`config.mk`:
```
export PLATFORM = ihp-sg13g2
export DESIGN_NAME = multicycle_ctrl
export DESIGN_NICKNAME = d
export VERILOG_FILES = /design/src/rtl/multicycle_ctrl_pkg.sv /design/src/rtl/multicycle_ctrl_req_timeout.sv /design/src/rtl/multicycle_ctrl.sv
export SDC_FILE = /design/constraint.sdc
export NUM_CORES = 1
export LEC_CHECK = 0
export ABC_AREA = 1
export CORE_UTILIZATION = 40
export DETAILED_ROUTE_END_ITERATION = 6
export DONT_BUFFER_PORTS = 1
export GPL_TIMING_DRIVEN = 0
export SETUP_SLACK_MARGIN = 0.02
export SYNTH_ARGS = -nofsm -noshare
export SYNTH_HDL_FRONTEND = slang
export SYNTH_HIERARCHICAL = 1
export SYNTH_SLANG_ARGS = --single-unit
```
`constraint.sdc`:
```
create_clock -name clk -period 1.6 [get_ports clk]
set_input_delay 0.08 -clock clk [delete_from_list [all_inputs] [get_ports clk]]
set_output_delay 0.08 -clock clk [all_outputs]
set_load 0.05 [all_outputs]
```
`src/rtl/multicycle_ctrl_pkg.sv`:
```
// Shared types and constants for the multi-cycle sequencer: state encoding,
// memory command codes and small state-classification helpers.
package multicycle_ctrl_pkg;

    localparam int W_MEM_CMD = 2;

    localparam logic [W_MEM_CMD-1:0] MEM_NOP   = 2'd0;
    localparam logic [W_MEM_CMD-1:0] MEM_READ  = 2'd1;
    localparam logic [W_MEM_CMD-1:0] MEM_WRITE = 2'd2;

    typedef enum logic [2:0] {
        ST_IDLE   = 3'd0,
        ST_FETCH  = 3'd1,
        ST_DECODE = 3'd2,
        ST_EXEC   = 3'd3,
        ST_MEM    = 3'd4,
        ST_WB     = 3'd5,
        ST_HALT   = 3'd6,
        ST_FAULT  = 3'd7
    } state_e;

    // States that count toward cycle_cnt (an instruction is in flight).
    function automatic logic is_active(input state_e s);
        return (s == ST_FETCH) || (s == ST_DECODE) || (s == ST_EXEC) ||
               (s == ST_MEM)   || (s == ST_WB);
    endfunction

    // States that hold a request open while waiting for an ack.
    function automatic logic is_wait(input state_e s);
        return (s == ST_FETCH) || (s == ST_MEM);
    endfunction

endpackage

```
`src/rtl/multicycle_ctrl_req_timeout.sv`:
```
// Request timeout counter shared by the FETCH and MEM handshakes.
// Held at zero while no request is open, so it starts from zero on every
// entry to a waiting state. expire_o fires combinationally on the waiting
// cycle that would bring the count to TIMEOUT; TIMEOUT = 0 disables it.
module req_timeout #(
    parameter int TIMEOUT = 255,
    parameter int W_TO    = 8
) (
    input  logic clk,
    input  logic rst,
    input  logic load_i,
    input  logic inc_i,
    output logic expire_o
);

    localparam logic [W_TO-1:0] LIMIT = (TIMEOUT == 0) ? '0 : W_TO'(TIMEOUT - 1);

    logic [W_TO-1:0] cnt_q;

    assign expire_o = (TIMEOUT != 0) && inc_i && (cnt_q == LIMIT);

    // Clear while idle, count each cycle a request waits without an ack.
    always_ff @(posedge clk) begin
        if (rst) begin
            cnt_q <= '0;
        end else if (load_i) begin
            cnt_q <= '0;
        end else if (inc_i && !expire_o) begin
            cnt_q <= cnt_q + W_TO'(1);
        end else begin
            cnt_q <= cnt_q;
        end
    end

endmodule

```
`src/rtl/multicycle_ctrl.sv`:
```
// Multi-cycle sequencer: steps each instruction through FETCH, DECODE, EXEC,
// optional MEM and WB, runs the imem/dmem req/ack handshakes and gates the
// PC, IR and register-file writes. Halts on exit syscall, faults on a
// handshake timeout. All outputs are registered Moore outputs except ir_wen,
// which follows imem_ack in the fetch cycle so the IR captures the data beat.
module multicycle_ctrl
    import multicycle_ctrl_pkg::*;
#(
    parameter int TIMEOUT = 255,
    parameter int W_TO    = 8,
    parameter int W_CNT   = 32
) (
    input  logic                 clk,
    input  logic                 rst,
    input  logic                 run,
    output logic                 imem_req,
    input  logic                 imem_ack,
    output logic                 ir_wen,
    input  logic                 dec_reg_wen,
    input  logic [W_MEM_CMD-1:0] dec_mem_cmd,
    input  logic                 dec_halt,
    output logic                 dmem_req,
    output logic                 dmem_we,
    input  logic                 dmem_ack,
    output logic                 pc_wen,
    output logic                 rf_wen,
    output logic [2:0]           state,
    output logic                 halted,
    output logic                 fault,
    output logic [W_CNT-1:0]     cycle_cnt,
    output logic [W_CNT-1:0]     instr_cnt
);

    state_e           state_q, state_d;
    logic             imem_req_q, dmem_req_q, dmem_we_q;
    logic             pc_wen_q, rf_wen_q, halted_q, fault_q;
    logic [W_CNT-1:0] cycle_cnt_q, instr_cnt_q;

    logic wait_s;
    logic ack_s;
    logic expire_s;

    // An ack only counts in the state that owns the matching request.
    assign wait_s = is_wait(state_q);
    assign ack_s  = ((state_q == ST_FETCH) && imem_ack) ||
                    ((state_q == ST_MEM)   && dmem_ack);

    req_timeout #(
        .TIMEOUT (TIMEOUT),
        .W_TO    (W_TO)
    ) u_req_timeout (
        .clk      (clk),
        .rst      (rst),
        .load_i   (!wait_s),
        .inc_i    (wait_s && !ack_s),
        .expire_o (expire_s)
    );

    // Next-state selection; an ack on the expiry cycle takes priority.
    always_comb begin
        state_d = state_q;
        case (state_q)
            ST_IDLE:   if (run)      state_d = ST_FETCH;  else state_d = ST_IDLE;
            ST_FETCH: begin
                if (imem_ack)        state_d = ST_DECODE;
                else if (expire_s)   state_d = ST_FAULT;
                else                 state_d = ST_FETCH;
            end
            ST_DECODE: if (dec_halt) state_d = ST_HALT;   else state_d = ST_EXEC;
            ST_EXEC: begin
                if (dec_mem_cmd != MEM_NOP) state_d = ST_MEM;
                else                        state_d = ST_WB;
            end
            ST_MEM: begin
                if (dmem_ack)        state_d = ST_WB;
                else if (expire_s)   state_d = ST_FAULT;
                else                 state_d = ST_MEM;
            end
            ST_WB:     if (run)      state_d = ST_FETCH;  else state_d = ST_IDLE;
            ST_HALT:                 state_d = ST_HALT;
            ST_FAULT:                state_d = ST_FAULT;
            default:                 state_d = ST_FAULT;
        endcase
    end

    // State register, Moore outputs decoded from the next state, and counters.
    always_ff @(posedge clk) begin
        if (rst) begin
            state_q     <= ST_IDLE;
            imem_req_q  <= 1'b0;
            dmem_req_q  <= 1'b0;
            dmem_we_q   <= 1'b0;
            pc_wen_q    <= 1'b0;
            rf_wen_q    <= 1'b0;
            halted_q    <= 1'b0;
            fault_q     <= 1'b0;
            cycle_cnt_q <= '0;
            instr_cnt_q <= '0;
        end else begin
            state_q     <= state_d;
            imem_req_q  <= (state_d == ST_FETCH);
            dmem_req_q  <= (state_d == ST_MEM);
            dmem_we_q   <= (state_d == ST_MEM) && (dec_mem_cmd == MEM_WRITE);
            pc_wen_q    <= (state_d == ST_WB);
            rf_wen_q    <= (state_d == ST_WB) && dec_reg_wen;
            halted_q    <= (state_d == ST_HALT);
            fault_q     <= (state_d == ST_FAULT);
            cycle_cnt_q <= is_active(state_q) ? cycle_cnt_q + W_CNT'(1) : cycle_cnt_q;
            instr_cnt_q <= (state_q == ST_WB) ? instr_cnt_q + W_CNT'(1) : instr_cnt_q;
        end
    end

    assign imem_req  = imem_req_q;
    assign ir_wen    = imem_req_q && imem_ack;
    assign dmem_req  = dmem_req_q;
    assign dmem_we   = dmem_we_q;
    assign pc_wen    = pc_wen_q;
    assign rf_wen    = rf_wen_q;
    assign state     = state_q;
    assign halted    = halted_q;
    assign fault     = fault_q;
    assign cycle_cnt = cycle_cnt_q;
    assign instr_cnt = instr_cnt_q;

endmodule

```
### After elaboration in Yosys (flattened, before gate mapping)

Cells that the tools add are included.

* bits in registers: 82
* latch bits: 0
* bits in writable memories: 0
* memory bits (read-only): 0
* output and inout port bits: 75
* word-level logic and storage cells: 57
* memories: 0

* add/sub/neg operators: 3
* $mul: 0
* divide/modulo/power cells: 0
* order comparisons: 0
* equality and inequality tests: 14
* shift-type cells: 0
* multiplexer cells: 8
* bitwise logic cells: 1
* reduce and logical (&&, ||, !) cells: 20

Operators by type and width (number)
* adder 32 x 1 -> 32 bit (second input constant): 2
* equality test 3 bit (second input constant): 8
* one-hot mux 3 bit (7 select lines): 1
* two-way mux 3 bit: 3
* adder 8 x 1 -> 8 bit (second input constant): 1
* equality test 8 bit (second input constant): 1
* logical AND 1 bit: 8
* equality test 3 x 1 -> 1 bit (second input constant): 2
* equality test 3 x 2 -> 1 bit (second input constant): 2
* logical OR 1 bit: 6
* two-way mux 2 bit: 2
* OR reduction 2 bit: 2
* zero test 3 bit: 1
* equality test 2 bit (second input constant): 1
* zero test 1 bit: 2
* two-way mux 1 bit: 2
* nonzero test 2 bit: 1
* inverter 1 bit: 1

### Longest topological paths before layout

* depth in word-level cells: 11
* gate-level depth with buffers: 16
* gate-level depth less buffers: 16

### By module

Netlist, hierarchy kept.

By module, submodules not included
* multicycle_ctrl: instances 1, cells an instance 413, area an instance 6410.2 µm², sequential area each 3625.2 µm²
* req_timeout: instances 1, cells an instance 58, area an instance 812.9 µm², sequential area each 391.9 µm²

### Worst setup path before layout

Ideal clock, no wire load.

* kind: register to register
* from: register state_q[2], in the netlist state[2]
* to: register rf_wen_q, in the netlist rf_wen
* library setup time: 0.116 ns
* arrival time: 1.620 ns
* data required time: 1.484 ns
* slack: -0.136 ns
* cell stages (with the launch flop): 16
* period minus slack after synthesis: 1.736 ns
* cells stage by stage: dfrbpq_1 -> inv_1 -> nor2_1 -> a21oi_1 -> nor3_1 -> nand3_1 -> nor2_2 -> nand2_1 -> inv_1 -> inv_1 -> nor2_1 -> nor2b_1 -> inv_1 -> nand2_1 -> nor2_1 -> and2_1

* longest elaborated chain between the ends: 11
* elaborated cells between the ends (all ways): 23
* classes of those cells: eq/ne (8); mux (5); reduce/logical (10)

Ends and longest elaborated chain
* from (decl): line multicycle_ctrl.sv:34 `state_e state_q, state_d;`
* from (signal assigned): line multicycle_ctrl.sv:100 `state_q <= state_d;`
* equality test 3 x 1 -> 1 bit or equality test 3 bit (tied branches): line multicycle_ctrl_pkg.sv:30, multicycle_ctrl.sv:45, multicycle_ctrl.sv:46
* logical AND 1 bit (on tied branches): line multicycle_ctrl.sv:45, multicycle_ctrl.sv:46
* logical OR 1 bit: line multicycle_ctrl.sv:45 `assign ack_s = ((state_q == ST_FETCH) && imem_ack) ||`
* zero test 1 bit: line multicycle_ctrl.sv:55 `.inc_i (wait_s && !ack_s),`
* logical AND 1 bit (*): line multicycle_ctrl.sv:55
* logical AND 1 bit (*): line multicycle_ctrl_req_timeout.sv:20 `assign expire_o = (TIMEOUT != 0) && inc_i && (cnt_q == LIMIT);`
* via expire_s: line multicycle_ctrl.sv:41 `logic expire_s;`
* two-way mux 2 bit or two-way mux 3 bit (tied branches): line multicycle_ctrl.sv:76, multicycle_ctrl.sv:66
* two-way mux 2 bit or two-way mux 3 bit (tied branches): line multicycle_ctrl.sv:75, multicycle_ctrl.sv:65
* one-hot mux 3 bit (7 select lines) (*): line multicycle_ctrl.sv:62 `case (state_q)`
* equality test 3 bit (*): line multicycle_ctrl.sv:105 `rf_wen_q <= (state_d == ST_WB) && dec_reg_wen;`
* logical AND 1 bit (*): line multicycle_ctrl.sv:105
* to (signal assigned): line multicycle_ctrl.sv:105
* to (decl): line multicycle_ctrl.sv:36 `logic pc_wen_q, rf_wen_q, halted_q, fault_q;`

The timed path passes the listed nets; every way through them passes the cells marked *.
A chain may end at the register's enable or synchronous reset.

### Worst setup path in the final report

Same ends and word-level chain as after synthesis.

==> run metrics <==
Fmax 635 MHz; GRT overflow 0; Hold Path Stages 5; antenna diode count 0; crit end category flip-flop; Worst Path Required 1820 ps; DR WL/cell 22.5 um; status complete, but fails checks; final setup vio count 0; Taps Inserted 0; input/output buffers 0; I/O pin cnt 84; Tot GR Track Use 6.70%; Clock transition at path regs 40 ps; Yosys top cell area share 55.6%; cell with the most instances after synthesis dfrbpq_1; die area 0.0287 mm2; Total Wirelength 14,600 um; clock sink count 82; Worst setup SP type flip-flop; DR pass1 iterations 4; CTS buffer count 17; Yosys reg bits 82; final worst slack 26.0 ps; DRC errors left 0; maximum buffer depth of the clock tree 2; count of max-cap constraint violations 0; failing checks fanout limit; Max rail drop VDD 0.0405 V; Chip Height 169 um; post-route antenna net violation count 0; Syn Area/Cell 15.3 um2; Synth top cells by count dfrbpq_1 (82), nor2_1 (78), nand2_1 (63); final instance area 0.00908 mm2; register area share after synthesis 55.6%; DR iter-0 viols 152; most frequently used flop master after synthesis dfrbpq_1; Core Region around 0.018 mm2; CTS root buffer buf_4; Setup WS pre-CTS -238 ps; main area contributors after synthesis dfrbpq_1 (56%), nor2_1 (7.8%), nor3_1 (6.5%), nand2_1 (6.3%), inv_1 (4.7%); DIE WIDTH 169 um; Metal4 Routed Length 88 um; Worst Skew 4.55 ps; max_slew headroom approximately 87%; synth warn 4; post-route minimum period roughly 1600 ps; DP Cell Count 558; final cell count without fillers 647; fin util 51.2%; DP Area 0.00787 mm2; share of layout cells above drive strength 1 20.4%; CTS tree built; Synth area leader dfrbpq_1; RSZ-0062 raised after global routing yes; Hold WC Path Type in -> reg; crit-path max FO 6; CTS H-tree lvls 4; starting density of the core 40.8%; slew at the pin closest to its max-slew limit 330 ps; largest net degree at the start of global routing 17; Area growth syn-to-layout 25.7%; Netlist cell types 26; GP Congestion 0.484; Power Dens Cells 486 mW/mm2; WL Metal2 8140 um; initial antenna violation count 0; first-pass GRT wire length 21,500 um; Via density between 5 and 6; CP arrival between 1500 and 2000 ps; post-route total power 0.00442 W; via count 3,353; Mapped Area 0.00722 mm2; Skew-Pair Late Insertion Delay 330 ps; Cells after Synth around 470; Final Max Tran Viols 0; Hold Vio Cnt, Final 0; period utilization 98.4%; post-DP HPWL 10,700 um; vias in the first global route 3,242; Lkg Pwr between 500 and 600 nW; Crit Path Category reg -> reg; max-fanout violation count 1; Metal3 WL post-DR ~6300 um; R2R depth 14; # nets final 644; Row Count 35
path summary, 6_finish.rpt:
kind                                             start                endpoint  slack, ps
worst max-delay path                          state[2]                  rf_wen         30
worst min-delay path                          dmem_ack                 dmem_we         70
worst max register to register                state[2]                  rf_wen         30
worst min register to register  u_req_timeout/cnt_q[5]  u_req_timeout/cnt_q[5]        290
final cells by class:
cell class | instances | area (um2)
Sequential cell | 82 | 4070
Buffer | 8 | 65.3
Timing Repair Buffer | 65 | 548
Fill cell | 1060 | 8640
Multi-Input combinational cell | 316 | 2960
Inverter | 63 | 376
Tie cell | 82 | 595
Clock inverter | 14 | 76.2
Clock buffer | 17 | 392
placed cells by master (no fill, tap or decap):
cell type	count
a21oi_1	24
a21oi_2	5
a22oi_1	1
and2_1	9
and3_1	3
and3_2	1
buf_1	61
buf_2	4
buf_4	3
buf_8	17
dfrbpq_1	55
dfrbpq_2	27
dlygate4sd3_1	5
inv_1	67
inv_2	6
inv_4	4
nand2_1	53
nand2_2	19
nand2b_1	5
nand2b_2	3
nand3_1	10
nand4_1	10
nor2_1	68
nor2_2	20
nor2b_1	10
nor2b_2	7
nor3_1	45
nor3_2	12
nor4_1	1
nor4_2	4
o21ai_1	6
tiehi	82
repair_timing:
action / CTS / global route
gates resized for setup: 19 / 58
pin swaps: 9 / 27
setup buffers: 12 / 41
gates cloned: 0 / 0
setup endpoints to repair: 26 / 36
hold buffers: 5 / 0
hold endpoints to repair: 13 / 0
kinds of logic (layout without fill, tap and decap cells):
logic type	after synthesis	in the layout	share of synthesized area, %
other cells	2	82	0.201
simple gates	280	280	33.8
buf+inv	71	167	5.73
flops	82	82	55.6
compound gates	36	36	4.62
flip-flops by register name, summed over array words and instances, names as in the netlist:
name                 flops
halted                   1
rf_wen                   1
state                    3
imem_req                 1
dmem_we                  1
pc_wen                   1
instr_cnt               32
u_req_timeout/cnt_q      8
cycle_cnt               32
dmem_req                 1
fault                    1
stage by stage:
stage / hold slack (ps) / TNS [ps]
after floorplan: 141 / 0
after global placement: 148 / -1030
after detailed placement: 158 / -1640
after CTS: 34.1 / 0
after global routing: 60.9 / -1090
final: 70.9 / 0
per-layer routing:
layer | GRT usage (%) | part of all wire, %
Metal3 | 10.9 | 43
Metal5 | 0 | 0
Metal4 | 0 | 0.60
Metal2 | 16.5 | 56
critical path: stages, from the launching register on:
cell,delay (ps)
dfrbpq_2,310
inv_4,60
nor2_2,110
a21oi_2,90
nor3_2,110
nand3_1,110
nor2_2,80
nand2_2,60
inv_2,50
inv_4,30
a21oi_2,70
nor4_2,60
nand2b_2,150
nor2_2,70
and2_1,90
report_power, final:
| part | switching (W) | internal [W] |
|---|---|---|
| clock network | 0.000576 | 0.000780 |
| registers | 0.0000490 | 0.00280 |
| logic | 0.000132 | 0.0000752 |
(Power assumes the default switching activity.)
